**src/rtl/hazard_if.sv**
```systemverilog
// hazard_if: ID/EX/MEM hazard status in, pipeline sequencing controls out.
interface hazard_if #(parameter int REGADDR_WIDTH = 4, parameter int CNT_WIDTH = 16);
    logic [REGADDR_WIDTH-1:0] id_rs, id_rt, ex_rd;
    logic id_uses_rs, id_uses_rt, id_halt, ex_mem_read, ex_branch_taken, mem_req, mem_ready;
    logic pc_write, pc_sel, if_id_write, if_id_flush, id_ex_flush, pipe_freeze, halted, timeout_err;
    logic [CNT_WIDTH-1:0] stall_cnt, flush_cnt;
    modport master (
        output id_rs, id_rt, ex_rd, id_uses_rs, id_uses_rt, id_halt, ex_mem_read,
               ex_branch_taken, mem_req, mem_ready,
        input  pc_write, pc_sel, if_id_write, if_id_flush, id_ex_flush, pipe_freeze,
               halted, timeout_err, stall_cnt, flush_cnt
    );
    modport slave (
        input  id_rs, id_rt, ex_rd, id_uses_rs, id_uses_rt, id_halt, ex_mem_read,
               ex_branch_taken, mem_req, mem_ready,
        output pc_write, pc_sel, if_id_write, if_id_flush, id_ex_flush, pipe_freeze,
               halted, timeout_err, stall_cnt, flush_cnt
    );
endinterface

```
**src/rtl/hazard_ctrl.sv**
```systemverilog
// hazard_ctrl: 5-stage pipeline sequencing for load-use, branch squash, dmem waits and HALT drain.
module hazard_ctrl #(
    parameter int CNT_WIDTH    = 16,
    parameter int DRAIN_CYCLES = 3,
    parameter int MEM_TIMEOUT  = 255
) (
    input logic clk,
    input logic reset,
    hazard_if.slave h
);
    localparam int TW = $clog2(MEM_TIMEOUT + 1);
    localparam int DW = $clog2(DRAIN_CYCLES + 2);
    typedef enum logic [1:0] {RUN, MEM_WAIT, DRAIN, HALTED} state_t;
    state_t state;
    logic [TW-1:0] tmr;
    logic [DW-1:0] dcnt;
    logic wait_c, load_use, active, br, lu, hl, frz;
    always_comb begin
        wait_c   = h.mem_req & ~h.mem_ready;
        load_use = h.ex_mem_read & ((h.id_uses_rs & (h.id_rs == h.ex_rd)) |
                                    (h.id_uses_rt & (h.id_rt == h.ex_rd)));
        active   = (state == RUN) | (state == MEM_WAIT);
        br       = active & ~wait_c & h.ex_branch_taken;
        lu       = active & ~wait_c & ~br & load_use;
        hl       = active & ~wait_c & ~br & ~lu & h.id_halt;
        frz      = ~reset & (state != HALTED) & wait_c;
        h.pc_write    = ~reset & active & ~wait_c & ~lu & ~hl;
        h.if_id_write = h.pc_write;
        h.pc_sel      = ~reset & br;
        h.if_id_flush = reset | br | (state == HALTED);
        h.id_ex_flush = reset | br | lu | hl | ((state == DRAIN) & ~wait_c) | (state == HALTED);
        h.pipe_freeze = frz;
    end
    // A frozen cycle in DRAIN pauses the drain counter; the wait timer only counts consecutive freezes.
    always_ff @(posedge clk or posedge reset) begin
        if (reset) begin
            state         <= RUN;
            tmr           <= '0;
            dcnt          <= '0;
            h.halted      <= 1'b0;
            h.timeout_err <= 1'b0;
            h.stall_cnt   <= '0;
            h.flush_cnt   <= '0;
        end else if (frz) begin
            tmr <= tmr + 1'b1;
            if (~&h.stall_cnt) h.stall_cnt <= h.stall_cnt + 1'b1;
            if (tmr == TW'(MEM_TIMEOUT - 1)) begin
                h.timeout_err <= 1'b1;
                h.halted      <= 1'b1;
                state         <= HALTED;
            end else if (state == RUN) state <= MEM_WAIT;
        end else begin
            tmr <= '0;
            if (active) begin
                state <= hl ? DRAIN : RUN;
                if (hl) dcnt <= DW'(DRAIN_CYCLES);
                if (br && ~&h.flush_cnt) h.flush_cnt <= h.flush_cnt + 1'b1;
                if (lu && ~&h.stall_cnt) h.stall_cnt <= h.stall_cnt + 1'b1;
            end else if (state == DRAIN) begin
                if (dcnt <= DW'(1)) begin
                    state    <= HALTED;
                    h.halted <= 1'b1;
                end else dcnt <= dcnt - 1'b1;
            end
        end
    end
endmodule

```
**src/flat_wrapper.sv**
```systemverilog
// flat-port wrapper written by rule: the top's interface ports become plain ports
module hazard_ctrl_flat 
#(
    parameter int CNT_WIDTH    = 16,
    parameter int DRAIN_CYCLES = 3,
    parameter int MEM_TIMEOUT  = 255
)
  (clk, reset, h_id_rs, h_id_rt, h_ex_rd, h_id_uses_rs, h_id_uses_rt, h_id_halt, h_ex_mem_read, h_ex_branch_taken, h_mem_req, h_mem_ready, h_pc_write, h_pc_sel, h_if_id_write, h_if_id_flush, h_id_ex_flush, h_pipe_freeze, h_halted, h_timeout_err, h_stall_cnt, h_flush_cnt);
  hazard_if #(.REGADDR_WIDTH(4), .CNT_WIDTH(CNT_WIDTH)) h_i ();
  input logic clk;
  input logic reset;
  input wire logic [$bits(h_i.id_rs)-1:0] h_id_rs;
  input wire logic [$bits(h_i.id_rt)-1:0] h_id_rt;
  input wire logic [$bits(h_i.ex_rd)-1:0] h_ex_rd;
  input wire logic [$bits(h_i.id_uses_rs)-1:0] h_id_uses_rs;
  input wire logic [$bits(h_i.id_uses_rt)-1:0] h_id_uses_rt;
  input wire logic [$bits(h_i.id_halt)-1:0] h_id_halt;
  input wire logic [$bits(h_i.ex_mem_read)-1:0] h_ex_mem_read;
  input wire logic [$bits(h_i.ex_branch_taken)-1:0] h_ex_branch_taken;
  input wire logic [$bits(h_i.mem_req)-1:0] h_mem_req;
  input wire logic [$bits(h_i.mem_ready)-1:0] h_mem_ready;
  output wire logic [$bits(h_i.pc_write)-1:0] h_pc_write;
  output wire logic [$bits(h_i.pc_sel)-1:0] h_pc_sel;
  output wire logic [$bits(h_i.if_id_write)-1:0] h_if_id_write;
  output wire logic [$bits(h_i.if_id_flush)-1:0] h_if_id_flush;
  output wire logic [$bits(h_i.id_ex_flush)-1:0] h_id_ex_flush;
  output wire logic [$bits(h_i.pipe_freeze)-1:0] h_pipe_freeze;
  output wire logic [$bits(h_i.halted)-1:0] h_halted;
  output wire logic [$bits(h_i.timeout_err)-1:0] h_timeout_err;
  output wire logic [$bits(h_i.stall_cnt)-1:0] h_stall_cnt;
  output wire logic [$bits(h_i.flush_cnt)-1:0] h_flush_cnt;
  assign h_i.id_rs = h_id_rs;
  assign h_i.id_rt = h_id_rt;
  assign h_i.ex_rd = h_ex_rd;
  assign h_i.id_uses_rs = h_id_uses_rs;
  assign h_i.id_uses_rt = h_id_uses_rt;
  assign h_i.id_halt = h_id_halt;
  assign h_i.ex_mem_read = h_ex_mem_read;
  assign h_i.ex_branch_taken = h_ex_branch_taken;
  assign h_i.mem_req = h_mem_req;
  assign h_i.mem_ready = h_mem_ready;
  assign h_pc_write = h_i.pc_write;
  assign h_pc_sel = h_i.pc_sel;
  assign h_if_id_write = h_i.if_id_write;
  assign h_if_id_flush = h_i.if_id_flush;
  assign h_id_ex_flush = h_i.id_ex_flush;
  assign h_pipe_freeze = h_i.pipe_freeze;
  assign h_halted = h_i.halted;
  assign h_timeout_err = h_i.timeout_err;
  assign h_stall_cnt = h_i.stall_cnt;
  assign h_flush_cnt = h_i.flush_cnt;
  hazard_ctrl #(.CNT_WIDTH(CNT_WIDTH), .DRAIN_CYCLES(DRAIN_CYCLES), .MEM_TIMEOUT(MEM_TIMEOUT)) u_core (.clk(clk), .reset(reset), .h(h_i));
endmodule
```
**config.mk**
```make
export PLATFORM = ihp-sg13g2
export DESIGN_NAME = hazard_ctrl_flat
export DESIGN_NICKNAME = d
export VERILOG_FILES = /design/src/rtl/hazard_if.sv /design/src/rtl/hazard_ctrl.sv /design/src/flat_wrapper.sv
export SDC_FILE = /design/constraint.sdc
export NUM_CORES = 1
export LEC_CHECK = 0
export BUFFER_PORTS_ARGS = -buffer_cell sg13g2_buf_2
export CAP_MARGIN = 20
export CORE_MARGIN = 17
export CORE_UTILIZATION = 50
export CTS_CLUSTER_SIZE = 8
export DETAILED_ROUTE_END_ITERATION = 10
export PLACE_DENSITY = 0.76
export SETUP_SLACK_MARGIN = 0.4
export SYNTH_ARGS = -nofsm -noshare
export SYNTH_HDL_FRONTEND = slang
export SYNTH_SLANG_ARGS = --single-unit
```
**constraint.sdc**
```tcl
create_clock -name clk -period 3.3 [get_ports clk]
set_input_delay 0.495 -clock clk [delete_from_list [all_inputs] [get_ports clk]]
set_output_delay 0.495 -clock clk [all_outputs]
set_load 0.02 [all_outputs]
```
# Word-level counts from Yosys, hierarchy flattened
# Index checks and enable logic that the tools add are counted.
# Widths: inputs -> output; s select.
# totals
ff_bits,47
word_cells,99
# classes
addsub,4
n_lt_le_gt_ge,1
n_eq_ne,13
n_mux,21
bitwise,33
n_reduce_logical,20
# ops
cell,count
$mux 16,4
$add 16x1->16 const B,2
$reduce_and 16->1,2
$and 1x1->1,18
$mux 2,7
$mux 3,4
$reduce_bool 2->1,5
$reduce_and 3->1,3
$add 8x1->8 const B,1
$eq 4x4->1,2
$eq 8x8->1 const B,1
$mux 8,1
$ne 2x2->1 const B,4
$or 1x1->1,8
$reduce_and 4->1,2
$not 1->1,7
$reduce_bool 3->1,2
$mux 1,5
$eq 2x2->1 const B,2
$ne 2x1->1 const B,2
$le 3x1->1 const B,1
$ne 3x1->1 const B,1
$sub 3x1->3 const B,1
$eq 2x1->1 const B,1
other kinds (4),6

# Longest topological paths before layout
# Gate-level depths: netlist of the first run.
# logic_depth
word_depth,14
depth_mapped,8
ltp_nobuf,6

# Least setup slack after synthesis of the first run
# No wires, ideal clock.
# synth_timing
path_kind,in2out
from,input port reset
to,output port h_id_ex_flush
t_arrival_ns,1.658
t_required_ns,2.805
path_slack_ns,1.147
stages,2
path_cell_list,inv_1 > nand4_1
# synth_between
elab_chain_cells,5
# synth_rtl
item,line,text
start: declaration,flat_wrapper.sv:11,input logic reset;
$or 1x1->1 (5 in series),hazard_ctrl.sv:31,h.id_ex_flush = reset | br | lu | hl | ((state == DRAIN) & ~wait_c) | (state == HALTED);
end: declaration,flat_wrapper.sv:26,output wire logic [$bits(h_i.id_ex_flush)-1:0] h_id_ex_flush;
# Every way passes these cells.

# Final worst setup path of the first run
# layout_timing
from,input port h_ex_rd[0]
to,output port h_if_id_write
# layout_between
elab_chain_cells,10
elab_cells_between_ends,13
cone_classes,eq/ne (2); bitwise (11)
# layout_rtl
item,line,text
start: declaration,flat_wrapper.sv:14,input wire logic [$bits(h_i.ex_rd)-1:0] h_ex_rd;
"$eq 4x4->1, on equally long branches","hazard_ctrl.sv:20, hazard_ctrl.sv:21",
"$and 1x1->1, on equally long branches","hazard_ctrl.sv:20, hazard_ctrl.sv:21",
$or 1x1->1 *,hazard_ctrl.sv:20,load_use = h.ex_mem_read & ((h.id_uses_rs & (h.id_rs == h.ex_rd)) |
$and 1x1->1 *,hazard_ctrl.sv:20,
$and 1x1->1 *,hazard_ctrl.sv:24,lu = active & ~wait_c & ~br & load_use;
$not 1->1 *,"hazard_ctrl.sv:25, hazard_ctrl.sv:27",
$and 1x1->1 (2 in series),hazard_ctrl.sv:25,hl = active & ~wait_c & ~br & ~lu & h.id_halt;
$not 1->1,hazard_ctrl.sv:27,h.pc_write = ~reset & active & ~wait_c & ~lu & ~hl;
$and 1x1->1 *,hazard_ctrl.sv:27,
end: declaration,flat_wrapper.sv:24,output wire logic [$bits(h_i.if_id_write)-1:0] h_if_id_write;
# Every way passes the cells marked *; elsewhere a longest branch is shown, timed or not.

==> results.py, run 1 <==
metrics = {
    "routing": {
        "wl_metal4_um": 136,
        "metal2_length_um": 4106,
        "wl_um": 7512,
        "avgRoutedWirePerCell_um": 24.08,
        "first_pass_iters": 4,
        "route.metal3.wl_um": 3268,
        "ant_nets": 0,
        "vias": 1878,
        "drt_iter0_drc": 122,
        "remaining_drc_errors": 0,
        "avgViaCountPerCell": 6.019,
    },
    "synth": {
        "ys.flop_type": "dfrbpq_1",
        "yosys_register_bits": 47,
        "synthesis.area_mm2": 0.004322,
        "synth_compound_gate_area_share_pct": 5.160,
        "synth_cells": 238,
        "synth_top_area_cell": "dfrbpq_1",
        "syn-num-nets": 259,
        "ys.warnings.count": 1,
        "yosys-top-cells-area": "dfrbpq_1, xnor2_1, xor2_1",
        "ys_seq_area_share_pct": 53.28,
        "syn_area_per_cell_um2": 18.16,
        "muxShareOfSynthArea_pct": 4.198,
        "synth.distinct_cells": 28,
        "synth_comb_area_leader": "simple AND/OR/NAND/NOR gates",
        "synth_xor_area_share_pct": 10.75,
        "synth_simple_gate_area_share_pct": 23.38,
        "synth_top_area_share_pct": 53.28,
    },
    "floorplan": {
        "dieWidth_um": 127.0,
        "placeableCoreArea_mm2": 0.008404,
        "start_util_pct": 51.42,
        "die_area_mm2": 0.01612,
        "io_pins": 61,
        "die_height_um": 127.0,
        "taps": 0,
        "core.rowCount": 24,
    },
    "timing": {
        "period_share_pct": 56.44,
        "fin_setup_tns_ns": 0,
        "relSlewSlack_pct": 89.45,
        "holdWs_ns": 0.2865,
        "hold_violations": 0,
        "fanout_violations": 0,
        "skew_ns": 0.007079,
        "slew_viol_final": 0,
        "finalSetupViolCount": 0,
        "grt_setup_unrepaired": "false",
        "worstMarginPinSlew_ns": 0.2646,
        "max_freq_mhz": 536.9,
        "min_period_ns": 1.862,
    },
    "clocking": {
        "cts-root-buf": "buf_4",
        "cts_resized": 0,
        "clock_latency_ns": 0.23,
        "cts_buffers": 9,
        "cts.sinks": 47,
        "cts_tree": "built",
        "cts.htree.levels": 3,
        "clk_path_buf_depth": 2,
        "post-cts-setup-buffer-count": 0,
        "clkTransAtPathRegs_ns": 0.04,
        "postCtsHoldBufs": 0,
    },
    "placed_design": {
        "dp_hpwl_um": 5921,
        "numPortBuffers": 60,
        "dpl_cell_area_mm2": 0.004854,
        "gp_congestion": 0.5885,
    },
    "critical_path": {
        "required_ns": 2.80,
        "worstPathArrival_ns": 1.37,
        "crit_type": "in2out",
        "worstPathMaxFanout": 4,
        "start_kind": "input port",
        "end_kind": "primary output",
    },
    "power_and_ir_drop": {
        "leakagePower_nw": 238.9,
        "p_per_area_mw_per_mm2": 204.2,
        "vdd_drop_max_mv": 2.345,
    },
    "cells_and_area": {
        "final_common_cell": "buf_2",
        "drive_gt1_share_pct": 23.40,
        "syn_to_final_growth_pct": 15.45,
        "layout_common_cells": "buf_2, dfrbpq_1, nand2_1",
        "n_antenna_cell": 0,
        "nets": 334,
        "finish.instance_area_mm2": 0.004990,
    },
    "job": {
        "cap_viol_max_count": 0,
    },
    "global_route": {
        "grt-ovfl-total": 0,
        "grt_pass1_vias": 1910,
        "grt_pass1_wl_um": 12000,
        "antenna_found_initial": 0,
        "grt_usage_pct": 6.596,
        "grt_max_degree": 9,
    },
    "run_status": {
        "outcome": "finished, final reports clean",
    },
    "min_path": {
        "min_path_type": "reg2reg",
    },
}
[sequential cells by signal, indices dropped and copies added, names as in the netlist]
signal	flops
u_core.h.halted	1
u_core.h.timeout_err	1
u_core.tmr	8
u_core.dcnt	3
u_core.state	2
u_core.h.stall_cnt	16
u_core.h.flush_cnt	16
[area by class of cell]
type	instances	area [um2]
Clock inverter	1	5.443
Inverter	10	54.43
Fill cell	447	3415
Clock buffer	9	130.6
Sequential cell	47	2302
Timing Repair Buffer	70	616.9
Multi-Input combinational cell	175	1880
[report_power, final]
| part | internal (mW) | switching [mW] |
|---|---|---|
| logic | 0.0152 | 0.0190 |
| registers | 0.763 | 0.00222 |
| clock network | 0.101 | 0.118 |
| total | 0.879 | 0.140 |
[metrics by stage]
stage                     setup WS, ns  total power, mW  instances  util, %
final                            1.438            1.019        312    59.37
after CTS                        1.424            1.027        312    59.37
after global placement           1.484           0.8083        302    57.75
after global routing             1.360            1.048        312    59.37
after floorplan                  1.147           0.7923        238        -
after detailed placement         1.425           0.8095        302    57.75
[path summary, 6_finish.rpt]
path | slack, ns | endpoint | from | cells past startpoint
min in group asynchronous | 0.58 | u_core.h.halted$_DFFE_PP0P_ | reset | 2
worst min-delay path | 0.29 | u_core.dcnt[2]$_DFFE_PP0P_ | u_core.dcnt[2]$_DFFE_PP0P_ | 1
worst max-delay path | 1.44 | h_if_id_write | h_ex_rd[0] | 7
worst max register to register | 1.90 | u_core.h.stall_cnt[12]$_DFFE_PP0P_ | u_core.state[1]$_DFFE_PP0P_ | 6
worst min register to register | 0.29 | u_core.dcnt[2]$_DFFE_PP0P_ | u_core.dcnt[2]$_DFFE_PP0P_ | 1
max in group asynchronous | 2.01 | u_core.h.flush_cnt[8]$_DFFE_PP0P_ | reset | 5
[synthesized netlist by cell type (2+ instances only)]
library cell   n
dfrbpq_1      47
nand2_1       23
nand3_1       20
nor2_1        19
xnor2_1       17
xor2_1        15
nand4_1       11
inv_1         10
mux2_1        10
a21oi_1        9
o21ai_1        8
and2_1         6
nor3_1         6
and3_1         5
and4_1         5
nor2b_1        5
a22oi_1        4
nand2b_1       4
a21o_1         2
buf_1          2
buf_8          2
nor3_2         2
[per-layer routing]
| metal | up-vias | global-route usage (%) | share of wire (%) |
|---|---|---|---|
| Metal1 | 1001 | - | - |
| Metal2 | 852 | 17.28 | 55 |
| Metal3 | 25 | 9.982 | 44 |
| Metal4 | 0 | 0 | 1.8 |
| Metal5 | - | 0 | 0 |
[critical path: stages]
cell	delay (ns)
buf_2	0.07
xnor2_1	0.10
and3_1	0.10
a22oi_1	0.15
a21oi_1	0.10
nor4_1	0.18
buf_2	0.16
[kinds of logic after synthesis]
kind of cell    count (synthesis)
compound gates                 23
xor+xnor                       32
buf+inv                        16
flops                          47
mux                            10
simple gates                  110
Note: power is estimated with default switching activity, not from simulation.
==> run 2, diff against run 1 <==
--- a/config.mk
+++ b/config.mk
@@ -5,13 +5,14 @@
 export SDC_FILE = /design/constraint.sdc
 export NUM_CORES = 1
 export LEC_CHECK = 0
+export ABC_AREA = 1
 export BUFFER_PORTS_ARGS = -buffer_cell sg13g2_buf_2
 export CAP_MARGIN = 20
 export CORE_MARGIN = 17
 export CORE_UTILIZATION = 50
 export CTS_CLUSTER_SIZE = 8
 export DETAILED_ROUTE_END_ITERATION = 10
-export PLACE_DENSITY = 0.76
+export PLACE_DENSITY = 0.78
 export SETUP_SLACK_MARGIN = 0.4
 export SYNTH_ARGS = -nofsm -noshare
 export SYNTH_HDL_FRONTEND = slang
==> constraint.sdc (replaced) <==
create_clock -name clk -period 1.6 [get_ports clk]
set_input_delay 0.24 -clock clk [delete_from_list [all_inputs] [get_ports clk]]
set_output_delay 0.24 -clock clk [all_outputs]
set_load 0.02 [all_outputs]
==> run 2 against run 1 <==
Flip-flop and latch count did not move. Total power increased to 3.2 times the previous value. Via count increased by 39%. Synthesized area grew 11%. Non-clock buffer count increased by 55. Design area is 28% higher. Sequential share of layout area fell by 9.8 points. Critical path depth is 4 higher. First-iteration DRC count is 40% higher. Critical endpoint is now u_core.h.flush_cnt[10]$_DFFE_PP0P_. Cell count rose by 49%. Register-to-register slack worse by 1.9 ns. Wire length increased by 33%. Largest power group unchanged.
==> results.py, run 2 <==
metrics = {
    "cells_and_area": {
        "reg.largest.list": "u_core.h.flush_cnt x16, u_core.h.stall_cnt x16, u_core.tmr x8",
        "syn_to_final_growth_pct": 33.33,
        "final_common_cell": "buf_2",
        "n_antenna_cell": 0,
        "drive_gt1_share_pct": 30.90,
        "fin_util_pct": 69.28,
        "nets": 482,
        "fillers": 454,
        "fin_cells": 466,
        "layout_common_cells": "buf_2, buf_1, nand2_1",
    },
    "critical_path": {
        "critical_path.slowest_cell": "dfrbpq_2",
        "worstPathArrival_ns": 1.68,
        "cp_cell_sequence": "nand2_2, nor3_2, nand4_1, nor3_2, nand4_1, nor3_2, nand3_1, nand2_2, buf_8, nand2_2, nand2_2",
        "path_buf_inv": 1,
        "required_ns": 1.71,
        "path_common_cell": "nand2_2",
        "crit_type": "reg2reg",
        "end_kind": "flop",
        "worstPathMaxFanout": 6,
        "path_delay_family": "simple AND/OR/NAND/NOR gates",
        "crit_path_max_incr_delay_ns": 0.20,
        "start_kind": "flop",
    },
    "global_route": {
        "grt-busiest-layer": "Metal2",
        "grt_usage_pct": 7.767,
        "grtUsagemetal4_pct": 0.08104,
        "grt-ovfl-total": 0,
        "use_metal2_pct": 21.10,
        "antenna_found_initial": 0,
        "use_metal3_pct": 11.16,
        "grt_pass1_wl_um": 15600,
        "grt_max_degree": 9,
        "grt_pass1_vias": 2590,
    },
    "synth": {
        "syn-num-nets": 356,
        "syn_area_per_cell_um2": 14.28,
        "yosys_register_bits": 47,
        "ys_seq_area_share_pct": 48.12,
        "ys.warnings.count": 1,
        "ys.flop_type": "dfrbpq_1",
        "synth_cells": 335,
        "synth_top_area_cell": "dfrbpq_1",
        "synth.most_common_cell": "nand2_1",
        "yosys-top-cells-area": "dfrbpq_1, nand2_1, nand3_1",
        "synth.distinct_cells": 24,
        "synth_top_area_share_pct": 48.12,
        "synthesis.area_mm2": 0.004785,
        "netlist_top_cells_count": "nand2_1, nand3_1, dfrbpq_1",
    },
    "timing": {
        "max_freq_mhz": 638.0,
        "hold_violations": 0,
        "min_period_ns": 1.567,
        "finalSetupViolCount": 0,
        "holdWs_ns": 0.2920,
        "grt_setup_unrepaired": "true",
        "worstMarginPinSlew_ns": 0.2284,
        "skew_ns": 0.007157,
        "period_share_pct": 97.96,
        "relSlewSlack_pct": 90.89,
        "fanout_violations": 0,
        "slew_viol_final": 0,
    },
    "routing": {
        "wl_um": 9959,
        "first_pass_iters": 4,
        "route.metal3.wl_um": 3841,
        "wl_metal4_um": 434,
        "drt_iter0_drc": 171,
        "ant_nets": 0,
        "vias": 2616,
        "avgRoutedWirePerCell_um": 21.37,
        "metal2_length_um": 5683,
        "avgViaCountPerCell": 5.614,
        "remaining_drc_errors": 0,
    },
    "placed_design": {
        "dp_hpwl_um": 6998,
        "gp_congestion": 0.4783,
        "numPortBuffers": 60,
        "placed_cells": 420,
    },
    "clocking": {
        "cts_buffers": 9,
        "clkTransAtPathRegs_ns": 0.05,
        "cts_tree": "built",
        "cts-root-buf": "buf_4",
        "postCtsHoldBufs": 0,
        "clock_latency_ns": 0.23,
        "clk_path_buf_depth": 2,
        "cts.sinks": 47,
        "cts.htree.levels": 3,
    },
    "min_path": {
        "min_path_type": "reg2reg",
    },
    "power_and_ir_drop": {
        "vdd_drop_max_mv": 6.084,
        "leakagePower_nw": 218.6,
        "power_mw": 3.269,
        "p_per_area_mw_per_mm2": 512.5,
    },
    "run_status": {
        "outcome": "finished, final reports clean",
    },
    "floorplan": {
        "die_area_mm2": 0.01738,
        "taps": 0,
        "placeableCoreArea_mm2": 0.009208,
        "io_pins": 61,
        "start_util_pct": 51.96,
        "die_height_um": 131.8,
        "core.rowCount": 25,
        "dieWidth_um": 131.8,
    },
    "job": {
        "cap_viol_max_count": 0,
    },
}
run 2: changes by cell type after synthesis, moves of 4 or more:
| cell | delta |
|---|---|
| nor3_1 | +9 |
| and4_1 | -4 |
| and3_1 | -4 |
| nor2_1 | +6 |
| a22oi_1 | -4 |
| and2_1 | -5 |
| nand2_1 | +50 |
| o21ai_1 | +8 |
| xor2_1 | -5 |
| inv_1 | +27 |
| nand3_1 | +29 |
| mux2_1 | -10 |
| xnor2_1 | -6 |
run 2: worst paths after layout:
kind,slack (ns),cells past startpoint,from,endpoint
hold reg to reg,0.29,1,u_core.tmr[0]$_DFF_PP0_,u_core.tmr[0]$_DFF_PP0_
max in group asynchronous,0.86,4,reset,u_core.h.stall_cnt[10]$_DFFE_PP0P_
setup reg to reg,0.03,11,u_core.h.flush_cnt[0]$_DFFE_PP0P_,u_core.h.flush_cnt[10]$_DFFE_PP0P_
min in group asynchronous,0.32,2,reset,u_core.h.flush_cnt[14]$_DFFE_PP0P_
hold / removal,0.29,1,u_core.tmr[0]$_DFF_PP0_,u_core.tmr[0]$_DFF_PP0_
setup / recovery,0.03,11,u_core.h.flush_cnt[0]$_DFFE_PP0P_,u_core.h.flush_cnt[10]$_DFFE_PP0P_
run 2: what timing repair did:
item | in CTS | in global routing
cloned | 0 | 0
setup buffers | 22 | 8
gates resized for setup | 34 | 34
pin swaps | 31 | 28
setup endpoints to repair | 36 | 42
run 2: metrics by stage:
| step | worst slack [ns] | setup TNS (ns) | cell area, um2 |
|---|---|---|---|
| 4_1_cts | 0.1385 | 0 | 6133 |
| 2_1_floorplan | -0.08832 | -0.8635 | 4890 |
| 3_3_place_gp | 0.07839 | 0 | 5568 |
| 5_1_grt | -0.1091 | -1.281 | 6379 |
| 3_5_place_dp | 0.01812 | 0 | 5568 |
| 6_report | 0.03259 | 0 | 6379 |
run 2: where the power goes:
part           total [mW]  switching (mW)  internal (mW)
combinational       0.854           0.493          0.361
clock               0.518           0.267          0.251
sequential           1.90          0.0751           1.82
total                3.27           0.835           2.43
run 2: logic make-up after synthesis:
family,after synthesis,synth area share [%]
and+or+nand+nor,194,34.21
DFF,47,48.12
buffers and inverters,47,6.257
AOI/OAI and AO/OA,26,5.044
xor gates and xnor gates,21,6.371
run 2: routing by layer:
metal,part of all wire [%],vias to the layer above
Metal5,0,-
Metal4,4.4,0
Metal1,-,1386
Metal2,57,1163
Metal3,39,67
run 2: worst reg2reg max path: stages (launching register included):
cell      delay, ns
dfrbpq_2       0.20
nand2_2        0.06
nor3_2         0.12
nand4_1        0.18
nor3_2         0.12
nand4_1        0.17
nor3_2         0.12
nand3_1        0.18
nand2_2        0.11
buf_8          0.10
nand2_2        0.05
nand2_2        0.04
run 2: area by class of cell:
class	count	area, um2	area share [%]
flip-flops and latches	47	2321	36.38
inverters	37	252.2	3.953
clock buffers	15	174.2	2.730
repair buffers	125	1283	20.11
multi-input cells	241	2344	36.75
clock inverters	1	5.443	0.08532
==> run 3, diff against run 2 <==
--- a/config.mk
+++ b/config.mk
@@ -8,7 +8,7 @@
 export ABC_AREA = 1
 export BUFFER_PORTS_ARGS = -buffer_cell sg13g2_buf_2
 export CAP_MARGIN = 20
-export CORE_MARGIN = 17
+export CORE_MARGIN = 20
 export CORE_UTILIZATION = 50
 export CTS_CLUSTER_SIZE = 8
 export DETAILED_ROUTE_END_ITERATION = 10
==> run 3 against run 2 <==
The flow now finishes with violations (negative setup slack). Flip-flop and latch count did not move. Sequential power barely moved. Global-route usage barely moved. Maximum frequency fell by 2.3%. Critical endpoint is now u_core.h.flush_cnt[9]$_DFFE_PP0P_. Largest cell class unchanged.
==> results.py, run 3 (synthesized netlist as in run 2, its figures left out) <==
metrics = {
    "clocking": {
        "postCtsHoldBufs": 0,
        "clkTransAtPathRegs_ns": 0.05,
        "clk_path_buf_depth": 2,
        "cts.sinks": 47,
        "cts-root-buf": "buf_4",
        "cts_tree": "built",
        "clock_latency_ns": 0.23,
        "cts.htree.levels": 3,
        "cts_buffers": 9,
    },
    "routing": {
        "drt_iter0_drc": 250,
        "avgViaCountPerCell": 5.776,
        "first_pass_iters": 4,
        "ant_nets": 0,
        "remaining_drc_errors": 0,
        "avgRoutedWirePerCell_um": 23.26,
        "vias": 2888,
        "wl_um": 11630,
    },
    "run_status": {
        "outcome": "finished, violations left",
        "violations": "negative setup slack",
    },
    "cells_and_area": {
        "layout_common_cells": "buf_1, buf_2, nand3_1",
        "n_antenna_cell": 0,
        "nets": 516,
        "drive_gt1_share_pct": 31.60,
        "fillers": 385,
        "final_common_cell": "buf_1",
        "syn_to_final_growth_pct": 39.74,
        "finish.instance_area_mm2": 0.006686,
        "reg.largest.list": "u_core.h.flush_cnt x16, u_core.h.stall_cnt x16, u_core.tmr x8",
    },
    "critical_path": {
        "start_kind": "flop",
        "crit_path_max_incr_delay_ns": 0.20,
        "r2r-start": "u_core.h.flush_cnt[1]$_DFFE_PP0P_",
        "worstSetupStartpoint": "u_core.h.flush_cnt[1]$_DFFE_PP0P_",
        "required_ns": 1.71,
        "critical_path.slowest_cell": "dfrbpq_2",
        "end_kind": "flop",
        "r2r_cells": 12,
        "cp_cell_sequence": "nand2_2, nor3_2, nand4_1, nor3_2, nand4_1, nor3_2, nand3_1, buf_4, nand2_2, buf_8, nand2_2, nand2_1",
        "worstPathArrival_ns": 1.72,
        "path_buf_inv": 2,
        "worstPathMaxFanout": 4,
        "path_delay_family": "simple AND/OR/NAND/NOR gates",
        "cp.depth": 12,
        "crit_type": "reg2reg",
    },
    "timing": {
        "finalSetupViolCount": 4,
        "fanout_violations": 0,
        "setup_ws_ns": -0.003848,
        "skew_ns": 0.006366,
        "worstMarginPinSlew_ns": 0.2271,
        "hold_violations": 0,
        "holdWs_ns": 0.2947,
        "slew_viol_final": 0,
        "max_freq_mhz": 623.5,
        "period_share_pct": 100.2,
        "min_period_ns": 1.604,
        "relSlewSlack_pct": 90.94,
        "grt_setup_unrepaired": "true",
    },
    "power_and_ir_drop": {
        "leakagePower_nw": 210.2,
        "vdd_drop_max_mv": 7.272,
        "p_per_area_mw_per_mm2": 514.3,
    },
    "global_route": {
        "grt_max_degree": 9,
        "grt_pass1_vias": 2626,
        "grt_usage_pct": 7.803,
        "grt_pass1_wl_um": 16820,
        "antenna_found_initial": 0,
        "grt-ovfl-total": 0,
    },
    "floorplan": {
        "die_area_mm2": 0.01899,
        "die_height_um": 137.8,
        "placeableCoreArea_mm2": 0.009208,
        "taps": 0,
        "dieWidth_um": 137.8,
        "start_util_pct": 51.96,
        "io_pins": 61,
        "core.rowCount": 25,
    },
    "placed_design": {
        "gp_congestion": 0.5245,
        "dpl_cell_area_mm2": 0.005561,
        "numPortBuffers": 60,
        "dp_hpwl_um": 7358,
    },
    "min_path": {
        "min_path_cells": 1,
        "min_path_type": "reg2reg",
        "hp-start": "u_core.tmr[0]$_DFF_PP0_",
    },
    "job": {
        "cap_viol_max_count": 0,
    },
}
==> run 3: cell count changes in the layout (fill, tap and decap cells not counted), moves of 2 or more <==
cell	change
nor2_2	+2
buf_1	+25
inv_1	-2
nand2_1	-3
inv_8	-2
buf_8	+7
inv_4	+3
nor2_1	-2
nand2_2	+3
buf_16	-2
buf_4	+2
buf_2	+2
==> run 3: routing by layer <==
layer	vias up	global-route usage [%]	wire length, um
Metal5	-	0	0
Metal4	0	0.09809	606
Metal3	111	10.56	4310
Metal2	1321	22.05	6715
Metal1	1456	-	-
==> run 3: repair_timing <==
action                                  CTS  global route
resized for setup                        48            38
setup buffers                            48            16
pin swaps                                32            23
endpoints found under the setup margin   37            43
==> run 3: metrics by stage <==
| stage | setup WS [ns] | util, % | instances | setup TNS (ns) | power [mW] |
|---|---|---|---|---|---|
| 2_1_floorplan | -0.08832 | - | 335 | -0.8635 | 2.389 |
| 3_3_place_gp | 0.05524 | 60.39 | 420 | 0 | 2.581 |
| 3_5_place_dp | -0.01350 | 60.39 | 420 | -0.03741 | 2.602 |
| 4_1_cts | 0.1412 | 68.65 | 484 | 0 | 3.288 |
| 5_1_grt | -0.06708 | 72.61 | 500 | -0.9344 | 3.576 |
| 6_report | -0.003848 | 72.61 | 500 | -0.007653 | 3.439 |
==> run 3: area by class of cell <==
| class | count | area [um2] | area share [%] |
|---|---|---|---|
| clock buffer | 15 | 174.2 | 2.605 |
| clock inverter | 1 | 5.443 | 0.08141 |
| inverter | 37 | 244.9 | 3.664 |
| multi-input combinational | 241 | 2357 | 35.25 |
| sequential | 47 | 2319 | 34.68 |
| timing repair buffer | 159 | 1586 | 23.72 |
==> run 3: final timing paths <==
| kind | end | slack (ns) |
|---|---|---|
| setup / recovery | u_core.h.flush_cnt[9]$_DFFE_PP0P_ | -0.004 |
| hold / removal | u_core.tmr[0]$_DFF_PP0_ | 0.29 |
| setup reg to reg | u_core.h.flush_cnt[9]$_DFFE_PP0P_ | -0.004 |
| hold reg to reg | u_core.tmr[0]$_DFF_PP0_ | 0.29 |
| max in group asynchronous | u_core.h.stall_cnt[11]$_DFFE_PP0P_ | 0.88 |
| min in group asynchronous | u_core.h.halted$_DFFE_PP0P_ | 0.44 |
==> run 3: power by group <==
group	switching [mW]	internal [mW]
Combinational	0.561	0.451
Clock	0.267	0.251
Sequential	0.0886	1.82
